--- config.mk ---
export PLATFORM = asap7
export DESIGN_NAME = csr_apb_regfile
export DESIGN_NICKNAME = d
export VERILOG_FILES = /design/src/rtl/csr_apb_regfile.sv
export SDC_FILE = /design/constraint.sdc
export NUM_CORES = 1
export LEC_CHECK = 0
export ABC_AREA = 1
export BUFFER_PORTS_ARGS = -buffer_cell BUFx2_ASAP7_75t_R
export CORE_ASPECT_RATIO = 2
export CORE_UTILIZATION = 51
export CORNER = BC
export DETAILED_ROUTE_END_ITERATION = 16
export GPL_ROUTABILITY_DRIVEN = 0
export PLACE_DENSITY = 0.76
export SYNTH_ARGS = -nofsm -noshare
export SYNTH_HDL_FRONTEND = slang
export SYNTH_SLANG_ARGS = --single-unit
--- constraint.sdc ---
# times in ps, capacitances in fF
create_clock -name clk -period 165 [get_ports clk]
set_input_delay 16.5 -clock clk [delete_from_list [all_inputs] [get_ports clk]]
set_output_delay 16.5 -clock clk [all_outputs]
set_load 0.5 [all_outputs]
--- src/rtl/csr_apb_regfile.sv ---
`default_nettype none
// ============================================================================
// Module      : csr_apb_regfile
// Description : APB slave register file in front of the ALU command/result
//               FIFOs. Holds an op/id control word plus NUM_OPERANDS operand
//               registers and launches them as one command over a
//               valid/ready handshake. Results are prefetched into a RESULT
//               register that is popped by a read. Adds sticky W1C error
//               flags and a registered interrupt.
// Revision    : 1.0 - initial release
// ============================================================================
module csr_apb_regfile #(
  parameter int APB_BUS_SIZE   = 32,
  parameter int ADDR_W         = 8,
  parameter int NUM_OPERANDS   = 2,
  parameter int DATA_SIZE      = 16,
  parameter int OPERATION_BIT  = 1,
  parameter int OPERATION_SIZE = 2,
  parameter int ID_BIT         = 8,
  parameter int ID_SIZE        = 8,
  parameter int FIFO_OUT_WIDTH = 25,
  parameter int CMD_W          = NUM_OPERANDS*DATA_SIZE + ID_SIZE + OPERATION_SIZE
) (
  input  logic                      clk,
  input  logic                      rst_n,
  input  logic                      psel,
  input  logic                      penable,
  input  logic                      pwrite,
  input  logic [ADDR_W-1:0]         paddr,
  input  logic [APB_BUS_SIZE-1:0]   pwdata,
  output logic [APB_BUS_SIZE-1:0]   prdata,
  output logic                      pready,
  output logic                      pslverr,
  output logic                      cmd_valid,
  input  logic                      cmd_ready,
  output logic [CMD_W-1:0]          cmd_data,
  input  logic                      res_valid,
  output logic                      res_ready,
  input  logic [FIFO_OUT_WIDTH-1:0] res_data,
  input  logic                      fifo_in_full,
  input  logic                      fifo_out_empty,
  output logic                      irq
);

  // Word indices of the register map (byte address >> 2).
  localparam int c_IDX_W         = ADDR_W - 2;
  localparam int c_IDX_CTRL      = 0;
  localparam int c_IDX_STATUS    = 1;
  localparam int c_IDX_ERR       = 2;
  localparam int c_IDX_RESULT    = 3;
  localparam int c_IDX_DATA_BASE = 4;

  typedef enum logic [0:0] {
    ST_IDLE    = 1'b0,
    ST_PENDING = 1'b1
  } state_t;

  state_t                       r_state;
  state_t                       w_state_nxt;

  logic [OPERATION_SIZE-1:0]    r_op;
  logic [ID_SIZE-1:0]           r_id;
  logic                         r_irq_en;
  logic [APB_BUS_SIZE-1:0]      r_data [NUM_OPERANDS];
  logic [3:0]                   r_err;
  logic [FIFO_OUT_WIDTH-1:0]    r_res;
  logic                         r_res_full;
  logic                         r_rd_snap;
  logic                         r_in_full_q;
  logic                         r_out_empty_q;
  logic [APB_BUS_SIZE-1:0]      r_prdata;
  logic                         r_irq;

  logic                         w_setup;
  logic                         w_access;
  logic                         w_wr;
  logic                         w_rd;
  logic [c_IDX_W-1:0]           w_idx;
  logic [31:0]                  w_idx32;
  logic                         w_is_ctrl;
  logic                         w_is_status;
  logic                         w_is_err;
  logic                         w_is_result;
  logic [NUM_OPERANDS-1:0]      w_data_hit;
  logic                         w_is_data;
  logic                         w_unmapped;
  logic                         w_busy;
  logic                         w_ctrl_wr;
  logic                         w_data_wr;
  logic                         w_blocked;
  logic                         w_pop;
  logic [3:0]                   w_err_set;
  logic [3:0]                   w_err_clr;
  logic [APB_BUS_SIZE-1:0]      w_rdata;
  logic                         w_unused;

  // --------------------------------------------------------------------------
  // Address decode and access qualification
  // --------------------------------------------------------------------------
  assign w_setup     = psel & ~penable;
  assign w_access    = psel & penable;
  assign w_wr        = w_access & pwrite;
  assign w_rd        = w_access & ~pwrite;
  assign w_idx       = paddr[ADDR_W-1:2];
  assign w_idx32     = 32'(w_idx);
  assign w_is_ctrl   = (w_idx32 == 32'(c_IDX_CTRL));
  assign w_is_status = (w_idx32 == 32'(c_IDX_STATUS));
  assign w_is_err    = (w_idx32 == 32'(c_IDX_ERR));
  assign w_is_result = (w_idx32 == 32'(c_IDX_RESULT));

  // One-hot hit on the implemented operand registers only.
  always_comb begin
    w_data_hit = '0;
    for (int k = 0; k < NUM_OPERANDS; k++) begin
      w_data_hit[k] = (w_idx32 == 32'(c_IDX_DATA_BASE + k));
    end
  end

  assign w_is_data  = |w_data_hit;
  assign w_unmapped = ~(w_is_ctrl | w_is_status | w_is_err | w_is_result | w_is_data);

  assign w_busy     = (r_state == ST_PENDING);
  assign w_ctrl_wr  = w_wr & w_is_ctrl;
  assign w_data_wr  = w_wr & w_is_data;
  assign w_blocked  = w_busy & (w_ctrl_wr | w_data_wr);

  // The pop only consumes a result that was actually returned at setup time,
  // so a capture landing between setup and access is never silently lost.
  assign w_pop      = w_rd & w_is_result & r_rd_snap;

  assign w_err_set[0] = w_ctrl_wr & w_busy & pwdata[0];
  assign w_err_set[1] = w_rd & w_is_result & ~r_rd_snap;
  assign w_err_set[2] = w_blocked;
  assign w_err_set[3] = w_access & w_unmapped;
  assign w_err_clr    = (w_wr & w_is_err) ? pwdata[3:0] : 4'b0000;

  assign pready  = 1'b1;
  assign pslverr = w_access & (w_unmapped | w_blocked);
  assign prdata  = r_prdata;
  assign irq     = r_irq;
  assign res_ready = ~r_res_full;

  // --------------------------------------------------------------------------
  // Command FSM
  // --------------------------------------------------------------------------
  // State register; reset drops any pending command without a handshake.
  always_ff @(posedge clk or negedge rst_n) begin
    if (!rst_n) r_state <= ST_IDLE;
    else        r_state <= w_state_nxt;
  end

  // Next-state and cmd_valid decode.
  always_comb begin
    w_state_nxt = r_state;
    cmd_valid   = 1'b0;
    case (r_state)
      ST_IDLE: begin
        if (w_ctrl_wr && pwdata[0]) w_state_nxt = ST_PENDING;
      end
      ST_PENDING: begin
        cmd_valid = 1'b1;
        if (cmd_ready) w_state_nxt = ST_IDLE;
      end
      default: w_state_nxt = ST_IDLE;
    endcase
  end

  // Control fields update on any CTRL write accepted while idle.
  always_ff @(posedge clk or negedge rst_n) begin
    if (!rst_n) begin
      r_op     <= '0;
      r_id     <= '0;
      r_irq_en <= 1'b0;
    end else if (w_ctrl_wr && !w_busy) begin
      r_op     <= pwdata[OPERATION_BIT +: OPERATION_SIZE];
      r_id     <= pwdata[ID_BIT +: ID_SIZE];
      r_irq_en <= pwdata[APB_BUS_SIZE-1];
    end
  end

  // Operand registers, frozen while a command is pending.
  always_ff @(posedge clk or negedge rst_n) begin
    if (!rst_n) begin
      for (int k = 0; k < NUM_OPERANDS; k++) r_data[k] <= '0;
    end else if (w_data_wr && !w_busy) begin
      for (int k = 0; k < NUM_OPERANDS; k++) begin
        if (w_data_hit[k]) r_data[k] <= pwdata;
      end
    end
  end

  // Command word packing: operands above id above op.
  assign cmd_data[OPERATION_SIZE-1:0]       = r_op;
  assign cmd_data[OPERATION_SIZE +: ID_SIZE] = r_id;
  generate
    for (genvar g = 0; g < NUM_OPERANDS; g++) begin : g_pack
      assign cmd_data[OPERATION_SIZE + ID_SIZE + g*DATA_SIZE +: DATA_SIZE] = r_data[g][DATA_SIZE-1:0];
    end
  endgenerate

  // --------------------------------------------------------------------------
  // Result prefetch, status, errors, interrupt
  // --------------------------------------------------------------------------
  // Capture a result whenever the holding register is empty; a read pops it.
  always_ff @(posedge clk or negedge rst_n) begin
    if (!rst_n) begin
      r_res      <= '0;
      r_res_full <= 1'b0;
    end else if (!r_res_full && res_valid) begin
      r_res      <= res_data;
      r_res_full <= 1'b1;
    end else if (w_pop) begin
      r_res_full <= 1'b0;
    end
  end

  // Remember whether the RESULT value driven at setup was valid.
  always_ff @(posedge clk or negedge rst_n) begin
    if (!rst_n)       r_rd_snap <= 1'b0;
    else if (w_setup) r_rd_snap <= r_res_full;
  end

  // FIFO status flags are registered before being reported.
  always_ff @(posedge clk or negedge rst_n) begin
    if (!rst_n) begin
      r_in_full_q   <= 1'b0;
      r_out_empty_q <= 1'b0;
    end else begin
      r_in_full_q   <= fifo_in_full;
      r_out_empty_q <= fifo_out_empty;
    end
  end

  // Sticky error flags: write-1-to-clear, a same-cycle set wins.
  always_ff @(posedge clk or negedge rst_n) begin
    if (!rst_n) r_err <= 4'b0000;
    else        r_err <= (r_err & ~w_err_clr) | w_err_set;
  end

  // Registered interrupt from pending result (if enabled) or any error.
  always_ff @(posedge clk or negedge rst_n) begin
    if (!rst_n) r_irq <= 1'b0;
    else        r_irq <= (r_irq_en & r_res_full) | (|r_err);
  end

  // --------------------------------------------------------------------------
  // Read path
  // --------------------------------------------------------------------------
  // Read data mux; unmapped and empty RESULT read as zero.
  always_comb begin
    w_rdata = '0;
    if (w_is_ctrl) begin
      w_rdata[0]                                 = w_busy;
      w_rdata[OPERATION_BIT +: OPERATION_SIZE]   = r_op;
      w_rdata[ID_BIT +: ID_SIZE]                 = r_id;
      w_rdata[APB_BUS_SIZE-1]                    = r_irq_en;
    end else if (w_is_status) begin
      w_rdata[3:0] = {r_res_full, w_busy, r_out_empty_q, r_in_full_q};
    end else if (w_is_err) begin
      w_rdata[3:0] = r_err;
    end else if (w_is_result) begin
      if (r_res_full) w_rdata[FIFO_OUT_WIDTH-1:0] = r_res;
    end else begin
      for (int k = 0; k < NUM_OPERANDS; k++) begin
        if (w_data_hit[k]) w_rdata = r_data[k];
      end
    end
  end

  // prdata is loaded in setup, held through access, zero otherwise.
  always_ff @(posedge clk or negedge rst_n) begin
    if (!rst_n)         r_prdata <= '0;
    else if (w_setup)   r_prdata <= pwrite ? '0 : w_rdata;
    else if (!w_access) r_prdata <= '0;
  end

  assign w_unused = ^{1'b0, paddr[1:0]};

endmodule
`default_nettype wire

Word level (Yosys, flattened, before mapping)
Index checks and enable logic that the tools add are counted.
Cells by class
  reductions and logical operators: 12
  div/mod/pow operators: 0
  bitwise gates (word level): 32
  mux-type cells: 24
  multiply operators: 0
  shifts and indexed selects: 0
  eq/ne operators: 6
  $lt $le $gt $ge: 0
  add/sub/neg operators: 0
Operators with widths (count)
  32-bit two-way mux: 5
  28-bit two-way mux: 2
  25-bit two-way mux: 2
  32-bit zero test: 1
  1-bit AND: 16
  15-bit two-way mux: 1
  6-bit by 2-bit == test with 1-bit output (second input constant): 2
  6-bit by 3-bit == test with 1-bit output (second input constant): 2
  4-bit two-way mux: 3
  8-bit two-way mux: 1
  7-bit two-way mux: 1
  1-bit bitwise OR: 7
  6-bit by 1-bit == test with 1-bit output (second input constant): 1
  1-bit two-way mux: 6
  1-bit NOT: 6
  5-bit two-way mux: 1
  4-bit AND: 1
  1-bit logical AND: 4
  4-bit NOT: 1
  4-bit bitwise OR: 1
  2-bit AND reduction: 2
  4-bit OR reduction: 1
  3-bit two-way mux: 1
  1-bit zero test: 2
  4 further kinds: 4
Word-level totals
  bits in writable memories: 0
  output and inout port bits: 79
  bits in read-only memories: 0
  bits in latches: 0
  word-level logic and storage cells: 88
  flip-flop bits (word level): 142
  memories kept: 0
  input port bits: 74

Longest topological paths before layout
Gate-level depths: netlist of run 1.
  depth after elaboration: 9
  depth in mapped cells: 9

Worst setup path before layout of run 1
No wires, ideal clock.
  kind: flip-flop to flip-flop
  start point: register r_res_full
  end point: register r_prdata[10] (netlist: prdata[10])
  cell stages (with the launch flop): 8
  path buffers: 2
  slack: -14.1 ps
  arrival time: 163.6 ps
  clock period less this slack: 179.1 ps
  cell sequence: DFFASRHQNx1 BUFx2 INVx1 NAND2x1 BUFx3 NOR2x1 NOR3x1 OAI21x1
On the way
  longest elaborated chain between the ends: 7
Ends and longest elaborated chain
  start, declared: line 67  | logic r_res_full;
  start signal, assigned: line 208  | r_res_full <= 1'b0;
  start signal, assigned: line 211  | r_res_full <= 1'b1;
  start signal, assigned: line 213  | r_res_full <= 1'b0;
  25-bit two-way mux: line 262  | if (r_res_full) w_rdata[FIFO_OUT_WIDTH-1:0] = r_res;
  25-bit two-way mux: line 261  | end else if (w_is_result) begin
  28-bit two-way mux: line 259  | end else if (w_is_err) begin
  28-bit two-way mux: line 257  | end else if (w_is_status) begin
  8-bit two-way mux: line 252  | if (w_is_ctrl) begin
  32-bit two-way mux (2 in a row): line 273  | else if (w_setup) r_prdata <= pwrite ? '0 : w_rdata;
  end signal, assigned: line 273
  end, declared: line 71  | logic [APB_BUS_SIZE-1:0] r_prdata;
No other way between the ends.
A chain may end at the register's enable or synchronous reset.

Final worst setup path of run 1
  start point: register r_state
  end point: output pslverr
On the way
  longest elaborated chain between the ends: 3
Ends and longest elaborated chain
  start, declared: line 58  | state_t r_state;
  start signal, assigned: line 149  | else r_state <= w_state_nxt;
  1-bit AND: line 125  | assign w_blocked = w_busy & (w_ctrl_wr | w_data_wr);
  1-bit bitwise OR: line 138  | assign pslverr = w_access & (w_unmapped | w_blocked);
  1-bit AND: line 138
  end, declared: line 33  | output logic pslverr,
No other way between the ends.

==> results.ini, run 1 <==
[run_status]
status = finished with violations
failed_checks = setup timing

[cells_and_area]
final_common_cell = BUFx2
nets = 1365
drive_above_1_share_pct = 40.91
diodes = 0
fillerInstances = 988
mostFrequentLayoutCells = 362 x BUFx2, 143 x TIEHIx1, 142 x DFFASRHQNx1
syn_to_final_growth_pct = 44.31

[drt]
drc = 0
final_antenna_net_count = 0
route.detailed.wl_per_inst_um = 1.869
vias = 8540
firstDrtPassIters = 4
routed_wl_um = 2719
drtIter0Drc = 131
vias_per_cell = 5.869

[setup_path]
crit_slowest_cell = DFFASRHQNx1
crit_buf_inv = 2
crit_path_start_kind = register
critical_path.top_delay_family = flip-flops
crit_required_ps = 149
crit_start = r_state
cp_max_fo = 2
cp.depth = 4
crit_chain = BUFx3 > AO21x1 > NAND2x1 > BUFx3
rr_worst_depth = 8
r2r_start = r_state
slowest_delay_ps = 43
cp_common_cell = BUFx3
path_class = reg2out
end_kind = output port
worstPathArrival_ps = 170

[global_route]
grt_pass1_vias = 8400
grt_remaining_overflow = 0
grt_pass1_wl_um = 4210
grt_max_degree = 29
grt_usage_pct = 12.13

[floorplan]
coreArea_um2 = 211.6
initial_core_util_pct = 51.60
num_rows = 76
die_width_um = 12.35
fp.dieH_um = 22.69
ios = 153
die-area_um2 = 280.2

[logic_synthesis]
synthCells = 744
avgSynthCellArea_um2 = 0.1468
netlist_area_um2 = 109.2
async_flop_share_pct = 100.0
synth_cell_types = 24
seq_area_frac_synth_pct = 49.29
ys.flop_type = DFFASRHQNx1
ys_ff_latch = 142
yosysWarnings = 1

[sta]
worstMarginPinSlew_ps = 72.02
rsz0062_at_grt = true
hold_violations = 0
fin_crit_ps = 186.5
fin_worst_skew_ps = 6.219
slew_headroom_pct = 77.49
post-route-period-util_pct = 113.0
fmax_ghz = 5.362
setup_slack_ps = -21.48
setup_viol = 13
slew_viol_final = 0

[clock_tree]
cts_buffer_depth = 2
cts_tree = done
cts-root-buf = BUFx4
htreeDepth = 4
path_clk_slew_ps = 11
clock_latency_ps = 65
clock-sinks = 142
cts_buffers = 17

[pwr]
power_uw = 3471
p_leak_uw = 0.09584
powerDensity_nw_per_um2 = 22020
peakVddDrop_v = 0.01181

[place]
dpl.hpwl_um = 1880
io_buffers = 149
dp_worst_setup_slack_ps = -18.79

[min_path]
whs_path_depth = 5
hp-class = in2reg
hold_path_startpoint = res_data[8]

[run]
maxCapViolCount = 0

-- cells in the mapped netlist, types with 2 or more instances --
| cell | count | area [um2] |
|---|---|---|
| OR4x1 | 2 | 0.2041 |
| NOR2x2 | 7 | 1.021 |
| NAND2x1 | 114 | 9.973 |
| BUFx2 | 50 | 3.645 |
| DFFASRHQNx1 | 142 | 53.83 |
| OAI21x1 | 106 | 12.36 |
| OA22x2 | 6 | 0.8748 |
| AND2x2 | 5 | 0.4374 |
| AND3x1 | 9 | 0.7873 |
| NAND3x1 | 12 | 1.925 |
| OAI22x1 | 19 | 2.770 |
| NOR3x1 | 12 | 1.925 |
| BUFx4f | 5 | 0.5832 |
| NAND2x2 | 12 | 1.750 |
| AO21x1 | 46 | 4.024 |
| NOR2x1 | 76 | 6.648 |
| INVx1 | 101 | 4.418 |
| BUFx3 | 10 | 0.8748 |
| AOI21x1 | 5 | 0.5832 |
-- cell type report --
class                   count  area (um2)  share of cell area, %
repair buffers            452       36.36                  23.07
tie cells                 143       6.255                  3.969
multi-input cells         434       46.67                  29.61
inverters                 101       4.534                  2.877
well taps                 152       4.432                  2.812
clock inverters             2      0.1750                 0.1110
flip-flops and latches    142       53.83                  34.16
clock buffers              29       5.336                  3.386
-- per-layer routing --
layer | track usage (%) | vias up | wire length, um
M1 | - | 3274 | -
M2 | 21.85 | 4623 | 775
M3 | 28.87 | 518 | 1588
M4 | 3.659 | 125 | 231
M5 | 4.141 | 0 | 124
M6 | 0 | 0 | 0
M7 | 0 | - | 0
-- per-stage QoR --
stage                     cell area, um2  util, %  hold WS, ps  setup TNS (ps)  cells
final                              157.6    74.46       0.5420          -172.0   1455
after CTS                          154.6    73.04      0.05181          -93.73   1438
after detailed placement           133.0    62.85        17.67           -1265   1190
after global placement             133.0    62.85        17.58           -1137   1190
after floorplan                    115.9        -      -0.4035               0    886
after global routing               157.6    74.46       -1.084          -216.3   1455
-- final timing paths --
| path | to | slack (ps) |
|---|---|---|
| setup reg to reg | r_id[1] | -14 |
| setup / recovery | pslverr | -21 |
| min in group asynchronous | r_data[50] | 7 |
| max in group asynchronous | r_data[56] | 122 |
| hold / removal | r_res[8] | 0.5 |
| hold reg to reg | r_data[59] | 38 |
-- registers in the layout (all words and copies together), names as in the netlist, 2 cells and up --
register	count
r_data	32
r_id	8
r_res	25
prdata	32
r_err	4
cmd_data	32
r_op	2
-- worst register-to-register path, stage by stage (launching register included) --
cell and delay (ps):
DFFASRHQNx1 43, BUFx3 18, BUFx3 13, BUFx6f 13
BUFx6f 13, AND3x4 23, BUFx12f 18, NOR2x2 13
AO21x1 13
-- logic make-up (layout without fill, tap and decap cells) --
family | count (synthesis) | after routing | share of synthesized area (%)
AO/OA/AOI/OAI | 184 | 184 | 19.13
buffers and inverters | 167 | 584 | 8.852
AND/OR/NAND/NOR | 250 | 250 | 22.68
other | 1 | 143 | 0.04005
flip-flops | 142 | 142 | 49.29
-- where the power goes --
part / switching, uW / internal (uW)
sequential: 114 / 1230
clock: 499 / 888
combinational: 329 / 411
total: 942 / 2530
-- repair_timing --
item / CTS / global route
endpoints found under the setup margin: 3 / 41
pin swaps: 1 / 0
gates resized for setup: 4 / 35
gates cloned: 0 / 3
endpoints found under the hold margin: 246 / 4
setup buffers: 4 / 10
hold buffers: 213 / 4
(Power assumes the default switching activity.)
==> run 2: changes to the inputs <==
--- a/config.mk
+++ b/config.mk
@@ -8,10 +8,12 @@
 export ABC_AREA = 1
 export BUFFER_PORTS_ARGS = -buffer_cell BUFx2_ASAP7_75t_R
 export CORE_ASPECT_RATIO = 2
+export CORE_MARGIN = 1
 export CORE_UTILIZATION = 51
 export CORNER = BC
 export DETAILED_ROUTE_END_ITERATION = 16
 export GPL_ROUTABILITY_DRIVEN = 0
+export MAX_ROUTING_LAYER = M5
 export PLACE_DENSITY = 0.76
 export SYNTH_ARGS = -nofsm -noshare
 export SYNTH_HDL_FRONTEND = slang
==> run 2 against run 1 <==
The run still ends with setup timing unresolved. Clock power grew 4%. Clock skew shrank 1.1 ps. Sequential share of layout area shrank 0.14 points. Cell count shrank 0.62%. Critical path type unchanged. Largest power group unchanged.
==> results.ini, run 2 (synthesized netlist as in run 1, its figures left out) <==
[setup_path]
cp.depth = 4  ; unchanged
crit_buf_inv = 2  ; unchanged
slowest_delay_ps = 44  ; about the same
worstPathArrival_ps = 171  ; about the same
crit_path_start_kind = register
end_kind = output port
crit_chain = BUFx3 > AO21x1 > NAND2x1 > BUFx3
crit_slowest_cell = DFFASRHQNx1
crit_required_ps = 149  ; about the same
path_class = reg2out
cp_common_cell = BUFx3
cp_max_fo = 2  ; unchanged
critical_path.top_delay_family = flip-flops
rr_worst_depth = 8  ; unchanged

[pwr]
p_sw_uw = 947.9  ; +0.63%
seqPwrFrac_pct = 38.2  ; -0.5 points
power_uw = 3555  ; +2.4%
powerDensity_nw_per_um2 = 22460  ; +2.0%
p_clk_share_pct = 40.8  ; +0.8 points
switching_share_pct = 26.67  ; -0.47 points
peakVddDrop_v = 0.01079  ; -8.6%
p_int_uw = 2607  ; +3.1%
combPwrFrac_pct = 21.0  ; -0.3 points
p_leak_uw = 0.09725  ; +1.5%

[run_status]
status = finished with violations
failed_checks = setup timing

[clock_tree]
cts-root-buf = BUFx4
cts_buffer_depth = 2  ; unchanged
htreeDepth = 4  ; unchanged
cts_tree = done
cts_buffers = 17  ; unchanged
clock_latency_ps = 64  ; about the same
clock-sinks = 142  ; unchanged
path_clk_slew_ps = 11  ; about the same

[sta]
slew_headroom_pct = 77.58  ; +0.092 points
fin_worst_skew_ps = 5.124  ; -1.094 ps
worstMarginPinSlew_ps = 71.73  ; -0.2935 ps
setup_slack_ps = -22.55  ; -1.062 ps
fin_crit_ps = 187.5  ; +1.062 ps
hold_violations = 0  ; unchanged
post-route-period-util_pct = 113.7  ; +0.64 points
fmax_ghz = 5.332  ; -0.57%
slew_viol_final = 0  ; unchanged
rsz0062_at_grt = true
setup_viol = 13  ; unchanged
whs_ps = 2.452  ; +1.910 ps

[min_path]
hp-class = in2reg
whs_path_depth = 5  ; unchanged

[cells_and_area]
drive_above_1_share_pct = 41.11  ; +0.21 points
instances_no_fill = 1446  ; -0.62%
mostFrequentLayoutCells = 347 x BUFx2, 143 x TIEHIx1, 142 x DFFASRHQNx1
final_common_cell = BUFx2
nets = 1356  ; -0.66%
syn_to_final_growth_pct = 44.93
fin_util_pct = 74.78  ; +0.32 points
fillerInstances = 977  ; -1.1%
diodes = 0  ; unchanged

[floorplan]
initial_core_util_pct = 51.60  ; unchanged
die-area_um2 = 280.2  ; unchanged
coreArea_um2 = 211.6  ; unchanged
die_width_um = 12.35  ; unchanged
num_rows = 76  ; unchanged
ios = 153  ; unchanged
fp.dieH_um = 22.69  ; unchanged

[place]
dpl.hpwl_um = 1887  ; +0.39%
dp_cells = 1194  ; +0.34%
io_buffers = 149  ; unchanged
dp_worst_setup_slack_ps = -18.15  ; +0.6380 ps

[drt]
vias = 8552  ; +0.14%
route.detailed.wl_per_inst_um = 1.880  ; +0.62%
drc = 0  ; unchanged
routed_wl_um = 2719  ; unchanged
vias_per_cell = 5.914  ; +0.76%
firstDrtPassIters = 4  ; unchanged
final_antenna_net_count = 0  ; unchanged
drtIter0Drc = 110  ; -16%

[global_route]
grt_pass1_wl_um = 4154  ; -1.3%
grt_pass1_vias = 8454  ; +0.64%
grt_usage_pct = 15.42  ; +3.3 points
grt_max_degree = 27  ; -6.9%
grt_remaining_overflow = 0  ; unchanged

[run]
maxCapViolCount = 0  ; unchanged

==> run 2: changes by cell type in the layout (fill, tap and decap cells not counted), moves of 2 or more <==
cell	before	now
BUFx12	3	5
BUFx2	362	347
BUFx3	65	61
BUFx6f	23	31
NOR2x1	65	59
NOR2x2	18	25
==> run 2: final timing paths <==
kind,slack (ps),start,endpoint
min reg2reg,38,r_data[57],r_data[57]
max reg2reg,-16,r_state,r_id[7]
max,-23,r_state,pslverr
min,2,res_data[16],r_res[16]
max in group asynchronous,123,rst_n,r_data[62]
min in group asynchronous,7,rst_n,r_data[30]
==> run 2: timing repair <==
action	CTS	global route
setup buffers	5	8
endpoints found under the setup margin	3	53
gates resized for setup	7	47
pin swaps	6	3
hold buffers	204	0
cloned	0	5
hold endpoints to repair	226	0
==> run 2: metal layers <==
| layer | vias to the layer above | wire [um] | share of wire, % | GRT usage, % |
|---|---|---|---|---|
| M3 | 514 | 1606 | 59 | 28.66 |
| M5 | 0 | 103 | 3.8 | 3.218 |
| M2 | 4683 | 805 | 30 | 21.81 |
| M6 | 0 | 0 | 0 | - |
| M1 | 3256 | - | - | - |
| M7 | - | 0 | 0 | - |
| M4 | 99 | 202 | 7.4 | 3.054 |
==> run 2: layout make-up <==
type	count	area, um2	share of cell area [%]
Tap cell	152	4.432	2.801
Clock inverter	1	0.08748	0.05527
Tie cell	143	6.255	3.952
Multi-Input combinational cell	435	47.22	29.84
Sequential cell	142	53.83	34.01
Clock buffer	30	5.730	3.620
Inverter	101	4.549	2.874
Timing Repair Buffer	442	36.16	22.85
==> run 2: worst reg2reg max path: cells and delay by family (launching register included) <==
| kind | cells | stage delay (ps) |
|---|---|---|
| buffers and inverters | 5 | 75 |
| AND/OR/NAND/NOR | 2 | 36 |
| flip-flops | 1 | 44 |
| AO/OA/AOI/OAI | 1 | 13 |
==> run 2: power groups by stage <==
stage          sequential (uW)  combinational (uW)  clock [uW]
2_1_floorplan             1350                 328           0
4_1_cts                   1340                 697        1460
3_3_place_gp              1360                 473           0
3_5_place_dp              1360                 475           0
5_1_grt                   1360                 780        1500
6_report                  1360                 747        1450
==> run 2: per-stage QoR <==
stage,area [um2],setup TNS (ps)
global placement,133.7,-1012
global route,158.3,-219.9
CTS,155.1,-76.08
floorplan,115.9,0
finish,158.3,-182.8
detailed placement,133.7,-1132
